===== src/rtl/lpc_reconstructor.sv =====
// LPC synthesis filter: rebuilds PCM samples from warm-up values and quantised residuals.
// Single serial MAC (one tap per cycle); oReady drops for M cycles while each prediction is formed.
module lpc_reconstructor #(
    parameter int MAX_ORDER = 12,
    parameter int COEFF_W   = 12,
    parameter int SAMPLE_W  = 16,
    parameter int ACC_W     = 32
) (
    input  logic                iClock,
    input  logic                iReset,
    input  logic                iEnable,
    input  logic                iStart,
    input  logic [3:0]          iOrder,
    input  logic [4:0]          iShift,
    input  logic [15:0]         iBlockSize,
    input  logic                iLoad,
    input  logic [COEFF_W-1:0]  iCoeff,
    input  logic                iValid,
    input  logic [SAMPLE_W-1:0] iResidual,
    output logic                oReady,
    output logic [SAMPLE_W-1:0] oSample,
    output logic                oValid,
    output logic                oDone
);

    typedef enum logic [2:0] {IDLE, LOAD, WARMUP, PREDICT, WAIT} state_t;

    state_t state, state_nxt;

    logic [3:0]  order, order_in, idx, tap;
    logic [4:0]  shift;
    logic [15:0] block_size, count, count_inc;

    logic signed [COEFF_W-1:0]         coeff [MAX_ORDER];
    logic signed [SAMPLE_W-1:0]        hist  [MAX_ORDER];
    logic signed [COEFF_W+SAMPLE_W-1:0] prod;
    logic signed [ACC_W-1:0]           acc, acc_sum;

    // Prediction only matters modulo 2^SAMPLE_W once added to the residual.
    logic [SAMPLE_W-1:0] pred, emit_dat;
    logic                accept, emit, done_nxt, last_tap;

    assign order_in  = (iOrder > 4'(MAX_ORDER)) ? 4'(MAX_ORDER) : iOrder;
    assign accept    = iEnable && iValid && oReady;
    assign count_inc = count + 16'd1;
    assign prod      = coeff[tap] * hist[tap];
    assign acc_sum   = acc + ACC_W'(prod);
    assign last_tap  = (tap == order - 4'd1);

    always_ff @(posedge iClock) begin
        if (iReset) state <= IDLE;
        else        state <= state_nxt;
    end

    always_comb begin
        state_nxt = state;
        emit      = 1'b0;
        emit_dat  = iResidual;
        done_nxt  = 1'b0;
        if (iEnable) begin
            if (iStart) begin
                if (iBlockSize == 16'd0) begin
                    state_nxt = IDLE;
                    done_nxt  = 1'b1;
                end else if (order_in != 4'd0) begin
                    state_nxt = LOAD;
                end else begin
                    state_nxt = WAIT;
                end
            end else begin
                case (state)
                    LOAD: begin
                        if (iLoad && idx == order - 4'd1) state_nxt = WARMUP;
                    end
                    WARMUP: begin
                        if (accept) begin
                            emit = 1'b1;
                            if (count_inc == block_size) begin
                                done_nxt  = 1'b1;
                                state_nxt = IDLE;
                            end else if (count_inc == {12'd0, order}) begin
                                state_nxt = PREDICT;
                            end
                        end
                    end
                    PREDICT: begin
                        if (last_tap) state_nxt = WAIT;
                    end
                    WAIT: begin
                        if (accept) begin
                            emit     = 1'b1;
                            emit_dat = iResidual + pred;
                            if (count_inc == block_size) begin
                                done_nxt  = 1'b1;
                                state_nxt = IDLE;
                            end else if (order != 4'd0) begin
                                state_nxt = PREDICT;
                            end
                        end
                    end
                    default: state_nxt = state;
                endcase
            end
        end
    end

    always_ff @(posedge iClock) begin
        if (iReset) begin
            order      <= '0;
            shift      <= '0;
            block_size <= '0;
            count      <= '0;
            idx        <= '0;
            tap        <= '0;
            acc        <= '0;
            pred       <= '0;
            oReady     <= 1'b0;
            oSample    <= '0;
            oValid     <= 1'b0;
            oDone      <= 1'b0;
            for (int k = 0; k < MAX_ORDER; k++) begin
                coeff[k] <= '0;
                hist[k]  <= '0;
            end
        end else begin
            oValid <= 1'b0;
            oDone  <= 1'b0;
            if (iEnable) begin
                oReady <= (state_nxt == WARMUP) || (state_nxt == WAIT);
                oValid <= emit;
                oDone  <= done_nxt;
                if (emit) oSample <= emit_dat;
                if (iStart) begin
                    order      <= order_in;
                    shift      <= iShift;
                    block_size <= iBlockSize;
                    count      <= '0;
                    idx        <= '0;
                    tap        <= '0;
                    acc        <= '0;
                    pred       <= '0;
                    for (int k = 0; k < MAX_ORDER; k++) hist[k] <= '0;
                end else begin
                    if (state == LOAD && iLoad) begin
                        coeff[idx] <= iCoeff;
                        idx        <= idx + 4'd1;
                    end
                    if (emit) begin
                        hist[0] <= emit_dat;
                        for (int k = 1; k < MAX_ORDER; k++) hist[k] <= hist[k-1];
                        count <= count_inc;
                    end
                    // Accumulator is held at zero outside PREDICT so each prediction starts clean.
                    if (state == PREDICT) begin
                        acc <= acc_sum;
                        tap <= tap + 4'd1;
                        if (last_tap) pred <= SAMPLE_W'(acc_sum >>> shift);
                    end else begin
                        acc <= '0;
                        tap <= '0;
                    end
                end
            end
        end
    end

endmodule

===== config.mk =====
export PLATFORM = asap7
export DESIGN_NAME = lpc_reconstructor
export DESIGN_NICKNAME = d
export VERILOG_FILES = /design/src/rtl/lpc_reconstructor.sv
export SDC_FILE = /design/constraint.sdc
export NUM_CORES = 1
export LEC_CHECK = 0
export ABC_AREA = 1
export BUFFER_PORTS_ARGS = -buffer_cell BUFx2_ASAP7_75t_R
export CAP_MARGIN = 10
export CORE_AREA = 1.5 1.5 36 36.2
export CORNER = WC
export DETAILED_ROUTE_END_ITERATION = 10
export DIE_AREA = 0 0 37.5 37.7
export MAX_ROUTING_LAYER = M5
export SLEW_MARGIN = 15
export SYNTH_ARGS = -nofsm -noshare
export SYNTH_HDL_FRONTEND = slang
export SYNTH_SLANG_ARGS = --single-unit

===== constraint.sdc =====
# times in ps, capacitances in fF
create_clock -name iClock -period 2040 [get_ports iClock]
set_input_delay 0 -clock iClock [delete_from_list [all_inputs] [get_ports iClock]]
set_output_delay 0 -clock iClock [all_outputs]
set_load 1 [all_outputs]

==> flow_summary.toml, run 1 <==
[synthesis]
synth_seq_cells = 507
synth_cells = 4647
synth_warnings = 5
postSynthAreaPerCell_sq_um = 0.1139
synth_seq_area_share_pct = 27.92
syn_area_sq_um = 529.5
synth_cell_type_count = 39
synth_nets = 4897

[cts]
root_buffer = "BUFx8"
cts_tree = "done"
clock_latency_ps = 156
clockBufferDepth = 3
cts_buffers = 30
cts.sinks = 507
htree_levels = 1
clk_pin_slew_ps = 26
ctsResizeCount = 0

[die]
die_w_um = 37.50
rows = 128
coreArea_sq_um = 1191
initial_core_util_pct = 44.47
die_h_um = 37.70
ios = 78
die_area_sq_um = 1414

[sta]
finalHoldViolCount = 0
setup_viol = 0
setup_tns_ps = 0
fmax_mhz = 514.9
fin_worst_skew_ps = 19.98
slew_violations = 0
relSlewSlack_pct = 17.17
grt_setup_unrepaired = "false"
timing.final.crit_share_pct = 95.20
finalCriticalPeriod_ps = 1942
worstMarginPinSlew_ps = 265.1

[global_route]
overflow = 0
grt_max_degree = 108
grt_pass1_vias = 33527
grt_pass1_wl_um = 18400
track_usage_pct = 12.99

[final_layout]
fillers = 6140
drive_gt1_share_pct = 22.56
multiInputGateArea_sq_um = 299.1
final_cell_mix = "INVx1 (864), AO21x1 (513), DFFHQNx1 (500)"
n_antenna_cell = 0
layout_commonest_cell = "INVx1"
nets = 4736
syn_to_final_growth_pct = 1.740
register_area_sq_um = 148.0

[worst_setup_path]
crit_path_max_incr_delay_ps = 163
crit_type = "flop to flop"
cp-end-kind = "flop"
slowest_stage = "DFFHQNx3"
crit_required_ps = 2162
cp-start-kind = "flop"
worstPathArrival_ps = 2064
r2r_slack_ps = 98
path_max_fanout = 53
crit_top_cell = "INVx1"

[routing]
first_iter_violations = 780
wl_m4_um = 840
route.top_layer_used = "M5"
vias_per_cell = 7.616
wl_per_cell_um = 2.470
wirelength_um = 11930
drtAntennaViolNets = 0
vias = 36778
wirelength_m2_um = 4804
wl_m3_um = 6135
drt_drc_violations_left = 0
drt-pass1-iter-count = 4

[pwr]
seq_power_share_pct = 51.7
ir_drop_mv = 0.6607
total_power_uw = 454.5
power.density_nw_per_um2 = 843.6
p_clk_share_pct = 39.4
p_int_uw = 340.2
p_sw_uw = 107.0
p_comb_share_pct = 8.9
p_leak_nw = 7297
p_sw_share_pct = 23.54

[run_status]
outcome = "complete, no violations"

[hold_path]
min-delay-start = "iResidual[12]"
hold_path.class = "input port to flop"

[placement]
dp_hpwl_um = 8426
portBuffers = 77
place.gp.congestion = 0.6563

[job]
drv_cap = 0
==> flip-flops by register name, indices dropped and copies added (netlist names), 5 cells and up, named ones only <==
register    cells
shift           5
oSample        16
coeff         192
acc            32
hist          192
block_size     16
count          16
pred           16
==> metrics by stage <==
| step | setup slack [ps] | cell area, sq um | hold WS [ps] | instances | util [%] |
|---|---|---|---|---|---|
| 2_1_floorplan | 191.7 | 529.5 | 11.45 | 4647 | - |
| 3_3_place_gp | 127.6 | 507.1 | 38.32 | 4525 | 42.59 |
| 3_5_place_dp | 114.8 | 507.4 | 38.93 | 4527 | 42.61 |
| 4_1_cts | 111.5 | 538.0 | 0.3897 | 4824 | 45.18 |
| 5_1_grt | 24.11 | 538.7 | 1.489 | 4829 | 45.25 |
| 6_report | 97.95 | 538.7 | 0.3910 | 4829 | 45.25 |
==> path summary, 6_finish.rpt <==
kind | end | depth (start not counted)
hold / removal | hist[0][12]$_SDFFCE_PN0P_ | 6
setup reg to reg | pred[3]$_SDFFE_PP0P_ | 36
setup / recovery | pred[3]$_SDFFE_PP0P_ | 36
hold reg to reg | hist[11][5]$_SDFFCE_PP0P_ | 1
==> worst max-delay path, delay by kind of cell (launching register included) <==
kind            cells  cell delay [ps]
xor+xnor            2               98
buf+inv             9              409
flops               1              163
fa+ha+maj           6              543
simple gates       10              325
compound gates      9              330
==> layer usage <==
layer / vias to the layer above / track usage, %
M2: 20934 / 24.32
M7: - / -
M5: 0 / 0.9363
M1: 14153 / -
M6: 0 / -
M4: 130 / 1.453
M3: 1561 / 21.40
==> layout make-up <==
| type | instances | share of cell area, % |
|---|---|---|
| clock buffer | 46 | 2.116 |
| clock inverter | 8 | 0.2761 |
| inverter | 876 | 7.183 |
| multi-input combinational | 2669 | 55.53 |
| sequential | 507 | 27.47 |
| tap | 321 | 1.738 |
| timing repair buffer | 402 | 5.694 |
==> Yosys cell counts (all sizes together) <==
master,n,area [sq um]
XNOR2,35,5.613
AOI221,2,0.4082
AOI211,3,0.5249
OAI21,178,20.76
NOR2,261,23.01
MAJ,10,1.312
DFFHQN,507,147.8
OR2,11,0.9623
OA22,13,1.895
OR4,8,0.8165
BUF,595,44.03
INV,876,38.51
AO21,513,44.88
NAND2,244,21.46
OA21,87,8.879
AOI22,5,0.7290
AO32,337,39.31
OR5,2,0.2333
NAND3,27,4.330
AO22,36,4.724
AND4,2,0.2041
AND2,224,19.60
XOR2,141,22.61
AND3,68,5.949
NOR3,6,0.9623
AOI21,195,22.74
OA211,16,1.866
OAI22,24,3.499
OR3,22,1.925
AND5,8,0.9331
FA,191,38.99
==> power groups by stage <==
stage | registers (mW) | clock network, mW | logic (mW)
2_1_floorplan | 0.243 | 0 | 0.0303
3_3_place_gp | 0.243 | 0 | 0.0337
3_5_place_dp | 0.243 | 0 | 0.0338
4_1_cts | 0.235 | 0.180 | 0.0397
5_1_grt | 0.235 | 0.188 | 0.0421
6_report | 0.235 | 0.179 | 0.0405
==> timing repair <==
item | CTS | global route
hold endpoints to repair | 286 | 1
setup endpoints to repair | 0 | 0
setup buffers | 0 | 0
hold buffers | 243 | 1
==> cell families (layout without fill, tap and decap cells) <==
kind of cell,after synthesis,in the layout,synth area share (%)
flip-flops,507,507,27.92
AO/OA/AOI/OAI,1409,1409,28.37
AND/OR/NAND/NOR,883,883,15.18
XOR/XNOR,176,176,5.331
buffers and inverters,1471,1332,15.59
adder cells (fa/ha/maj),201,201,7.611
Note: power is estimated with default switching activity, not from simulation.
==> inputs of run 2 (changes only) <==
--- a/config.mk
+++ b/config.mk
@@ -6,12 +6,12 @@
 export NUM_CORES = 1
 export LEC_CHECK = 0
 export ABC_AREA = 1
-export BUFFER_PORTS_ARGS = -buffer_cell BUFx2_ASAP7_75t_R
 export CAP_MARGIN = 10
 export CORE_AREA = 1.5 1.5 36 36.2
 export CORNER = WC
 export DETAILED_ROUTE_END_ITERATION = 10
 export DIE_AREA = 0 0 37.5 37.7
+export DONT_BUFFER_PORTS = 1
 export MAX_ROUTING_LAYER = M5
 export SLEW_MARGIN = 15
 export SYNTH_ARGS = -nofsm -noshare
==> flow_summary.toml, run 2 (synthesized netlist as in run 1, its figures left out) <==
[global_route]
grt_max_degree = 126
overflow = 0
track_usage_pct = 13.20
grt_pass1_vias = 33711
grt_pass1_wl_um = 18600

[routing]
drtAntennaViolNets = 0
first_iter_violations = 871
wirelength_um = 12120
drt_drc_violations_left = 0
wl_per_cell_um = 2.488
vias_per_cell = 7.667
vias = 37330
drt-pass1-iter-count = 4

[die]
coreArea_sq_um = 1191
initial_core_util_pct = 44.47
die_w_um = 37.50
die_h_um = 37.70
ios = 78
die_area_sq_um = 1414
rows = 128

[final_layout]
syn_to_final_growth_pct = 2.481
final_cell_mix = "INVx1 (863), AO21x1 (513), DFFHQNx1 (500)"
drive_gt1_share_pct = 23.26
register_area_sq_um = 148.0
layout_commonest_cell = "INVx1"
multiInputGateArea_sq_um = 299.1
utilization_pct = 45.57
nets = 4774
largestRegisters = "coeff x192, hist x192, acc x32"
fillers = 6142
n_antenna_cell = 0

[worst_setup_path]
cp-end-kind = "flop"
path_buf_inv = 4
path_max_fanout = 51
cp-start-kind = "flop"
crit_required_ps = 2157
slowest_stage = "FAx1"
worstPathArrival_ps = 2020
crit_path_max_incr_delay_ps = 174
crit_family = "compound AO/OA/AOI/OAI gates"
crit_type = "flop to flop"

[placement]
portBuffers = 0
dp_hpwl_um = 8447
place.gp.congestion = 0.6704
place_ws_ps = 164.7

[cts]
cts_buffers = 30
cts_tree = "done"
root_buffer = "BUFx8"
cts.sinks = 507
clk_pin_slew_ps = 25
clockBufferDepth = 3
htree_levels = 1
clock_latency_ps = 158

[pwr]
ir_drop_mv = 0.7462
p_leak_nw = 7469
power.density_nw_per_um2 = 855.1

[sta]
setup_viol = 0
finalCriticalPeriod_ps = 1903
setup_tns_ps = 0
slew_violations = 0
fmax_mhz = 525.5
worstMarginPinSlew_ps = 266.6
timing.final.crit_share_pct = 93.28
finalHoldViolCount = 0
fin_worst_skew_ps = 20.85
timing.final.ws_setup_ps = 137.1
grt_setup_unrepaired = "false"
relSlewSlack_pct = 16.69

[job]
drv_cap = 0

[hold_path]
hold_path.class = "input port to flop"

[run_status]
outcome = "complete, no violations"
-- run 2: cell types whose count changed in the layout (fill, tap and decap cells not counted), sizes merged --
cell | previous run | this run
CKINVDC | 3 | 1
INV | 881 | 886
BUF | 448 | 485
-- run 2: per-layer routing --
metal | GRT usage [%] | vias to the layer above | routed length, um
M7 | - | - | 0
M6 | - | 0 | 0
M5 | 1.070 | 0 | 189
M4 | 1.678 | 143 | 1043
M3 | 21.74 | 1890 | 6209
M2 | 24.41 | 21064 | 4674
M1 | - | 14233 | -
-- run 2: worst register-to-register path: cells and delay by family (launching register included) --
kind                     cells  stage delay [ps]
AO/OA/AOI/OAI               12              466
adder cells (fa/ha/maj)      3              426
buffers and inverters        4              291
AND/OR/NAND/NOR              9              271
XOR/XNOR                     3              258
flip-flops                   1              153
-- run 2: path summary, 6_finish.rpt --
path | start | to | slack [ps] | cells past startpoint
min | iResidual[12] | hist[0][12]$_SDFFCE_PN0P_ | 5 | 6
max reg2reg | flop | pred[2]$_SDFFE_PP0P_ | 137 | 31
max | flop | pred[2]$_SDFFE_PP0P_ | 137 | 31
min reg2reg | hist[11][4]$_SDFFCE_PP0P_ | hist[11][4]$_SDFFCE_PP0P_ | 77 | 1
-- run 2: final cells by class --
type / instances / share of cell area, %
Multi-Input combinational cell: 2669 / 55.12
Sequential cell: 507 / 27.27
Inverter: 876 / 7.134
Timing Repair Buffer: 440 / 6.271
Clock buffer: 45 / 2.206
Tap cell: 321 / 1.725
Clock inverter: 11 / 0.2714
-- run 2: timing repair --
item	CTS	global route
endpoints found under the hold margin	331	4
setup buffers	0	0
hold buffers	353	4
-- run 2: power breakdown --
part           internal, mW  switching [mW]
registers             0.233         0.00106
clock network         0.101          0.0872
logic                0.0141          0.0209
-- run 2: metrics by stage --
| step | area, sq um | instances | power [mW] | hold WS (ps) |
|---|---|---|---|---|
| after floorplan | 529.5 | 4647 | 0.2730 | 11.45 |
| after global placement | 501.4 | 4448 | 0.2730 | 5.965 |
| after detailed placement | 501.9 | 4452 | 0.2731 | 7.236 |
| after CTS | 541.2 | 4861 | 0.4649 | 0.1579 |
| after global routing | 542.6 | 4869 | 0.4742 | 0.3036 |
| final | 542.6 | 4869 | 0.4640 | 5.181 |
==> inputs of run 3 (changes only) <==
--- a/config.mk
+++ b/config.mk
@@ -13,7 +13,7 @@
 export DIE_AREA = 0 0 37.5 37.7
 export DONT_BUFFER_PORTS = 1
 export MAX_ROUTING_LAYER = M5
-export SLEW_MARGIN = 15
+export SLEW_MARGIN = 20
 export SYNTH_ARGS = -nofsm -noshare
 export SYNTH_HDL_FRONTEND = slang
 export SYNTH_SLANG_ARGS = --single-unit
==> constraint.sdc (replaced) <==
# times in ps, capacitances in fF
create_clock -name iClock -period 2390 [get_ports iClock]
set_input_delay 119.5 -clock iClock [delete_from_list [all_inputs] [get_ports iClock]]
set_output_delay 119.5 -clock iClock [all_outputs]
set_load 1 [all_outputs]
==> flow_summary.toml, run 3 (synthesized netlist as in run 1, its figures left out) <==
[placement]
portBuffers = 0
dp_hpwl_um = 8346
place.gp.congestion = 0.6615

[cts]
htree_levels = 1
clk_pin_slew_ps = 27
clock_latency_ps = 158
cts_buffers = 31
cts_tree = "done"
clockBufferDepth = 3
root_buffer = "BUFx8"
cts.sinks = 507
postCtsSetupBuffers = 0

[job]
drv_cap = 0

[worst_setup_path]
worstPathArrival_ps = 2218
crit_required_ps = 2536
cp-start-kind = "flop"
cp-end-kind = "flop"
crit_type = "flop to flop"
crit_path_max_incr_delay_ps = 178
crit_top_cell = "AO21x1"
r2r_slack_ps = 318
path_max_fanout = 40
slowest_stage = "DFFHQNx3"

[global_route]
grt_pass1_wl_um = 18060
overflow = 0
track_usage_pct = 12.81
grt_max_degree = 118
grt_pass1_vias = 32651

[final_layout]
nets = 4474
fillers = 6132
layout_commonest_cell = "INVx1"
final_cell_mix = "INVx1 (863), AO21x1 (513), DFFHQNx1 (500)"
utilization_pct = 43.96
n_antenna_cell = 0
largestRegisters = "coeff x192, hist x192, acc x32"
drive_gt1_share_pct = 17.86
syn_to_final_growth_pct = -1.159

[sta]
grt_setup_unrepaired = "false"
timing.final.crit_share_pct = 86.67
slew_violations = 0
finalHoldViolCount = 0
setup_viol = 0
worstMarginPinSlew_ps = 255.2
fin_worst_skew_ps = 20.66
relSlewSlack_pct = 20.25
setup_tns_ps = 0
fmax_mhz = 482.7
finalCriticalPeriod_ps = 2072

[pwr]
power.density_nw_per_um2 = 755.9
p_leak_nw = 7115
ir_drop_mv = 0.5870

[die]
initial_core_util_pct = 44.47
die_w_um = 37.50
die_h_um = 37.70
rows = 128
coreArea_sq_um = 1191
ios = 78
die_area_sq_um = 1414

[routing]
drtAntennaViolNets = 0
vias = 35613
route.top_layer_used = "M5"
drt_drc_violations_left = 0
drt-pass1-iter-count = 4
vias_per_cell = 7.793
wirelength_um = 11730
wirelength_m2_um = 4559
first_iter_violations = 872
wl_m4_um = 936
wl_m3_um = 6042
wl_per_cell_um = 2.567

[hold_path]
hold_path.class = "input port to flop"

[run_status]
outcome = "complete, no violations"
==> run 3: layer usage <==
layer / up-vias / GRT usage (%)
M7: - / -
M5: 0 / 1.170
M4: 139 / 1.930
M2: 20319 / 23.21
M1: 13633 / -
M3: 1522 / 21.16
M6: 0 / -
==> run 3: report_power, final <==
part | total, mW | internal [mW] | switching (mW)
clock network | 0.165 | 0.0882 | 0.0761
registers | 0.201 | 0.199 | 0.000904
logic | 0.0301 | 0.00878 | 0.0158
total | 0.396 | 0.296 | 0.0928
==> run 3: final cells by class <==
type / instances / area, sq um / area share, %
clock inverter: 12 / 2.668 / 0.5098
inverter: 876 / 38.71 / 7.396
sequential: 507 / 148.0 / 28.27
tap: 321 / 9.360 / 1.788
clock buffer: 46 / 12.22 / 2.335
multi-input combinational: 2669 / 299.1 / 57.15
timing repair buffer: 139 / 13.31 / 2.543
==> run 3: repair_timing <==
action / 4_1_cts / 5_1_grt
gates resized for setup: 0 / 0
endpoints found under the setup margin: 0 / 0
hold buffers: 66 / 0
hold endpoints to repair: 252 / 0
==> run 3: worst paths after layout <==
kind                             start                          to  cells after the start
max reg2reg                       flop       pred[11]$_SDFFE_PP0P_                     35
min reg2reg  hist[10][8]$_SDFFCE_PP0P_   hist[11][8]$_SDFFCE_PP0P_                      1
max                               flop       pred[11]$_SDFFE_PP0P_                     35
min                             iReset  coeff[9][11]$_SDFFCE_PN0P_                      2
==> run 3: worst max-delay path: cells and delay by family, from the launching register on <==
family / cells / cell delay, ps
flip-flops: 1 / 178
buffers and inverters: 8 / 409
adder cells (fa/ha/maj): 3 / 234
XOR/XNOR: 1 / 71
AND/OR/NAND/NOR: 11 / 464
AO/OA/AOI/OAI: 12 / 661
==> run 3: per-stage QoR <==
stage | instance area [sq um] | std cells | worst slack, ps | power (mW) | hold WS [ps]
2_1_floorplan | 529.5 | 4647 | 541.7 | 0.2342 | 73.93
6_report | 523.4 | 4570 | 318.5 | 0.3956 | 14.77
5_1_grt | 523.4 | 4570 | 239.6 | 0.4049 | 4.830
4_1_cts | 518.9 | 4547 | 290.3 | 0.3968 | 1.893
3_3_place_gp | 499.2 | 4423 | 313.5 | 0.2338 | 75.51
3_5_place_dp | 499.2 | 4423 | 302.4 | 0.2338 | 76.24
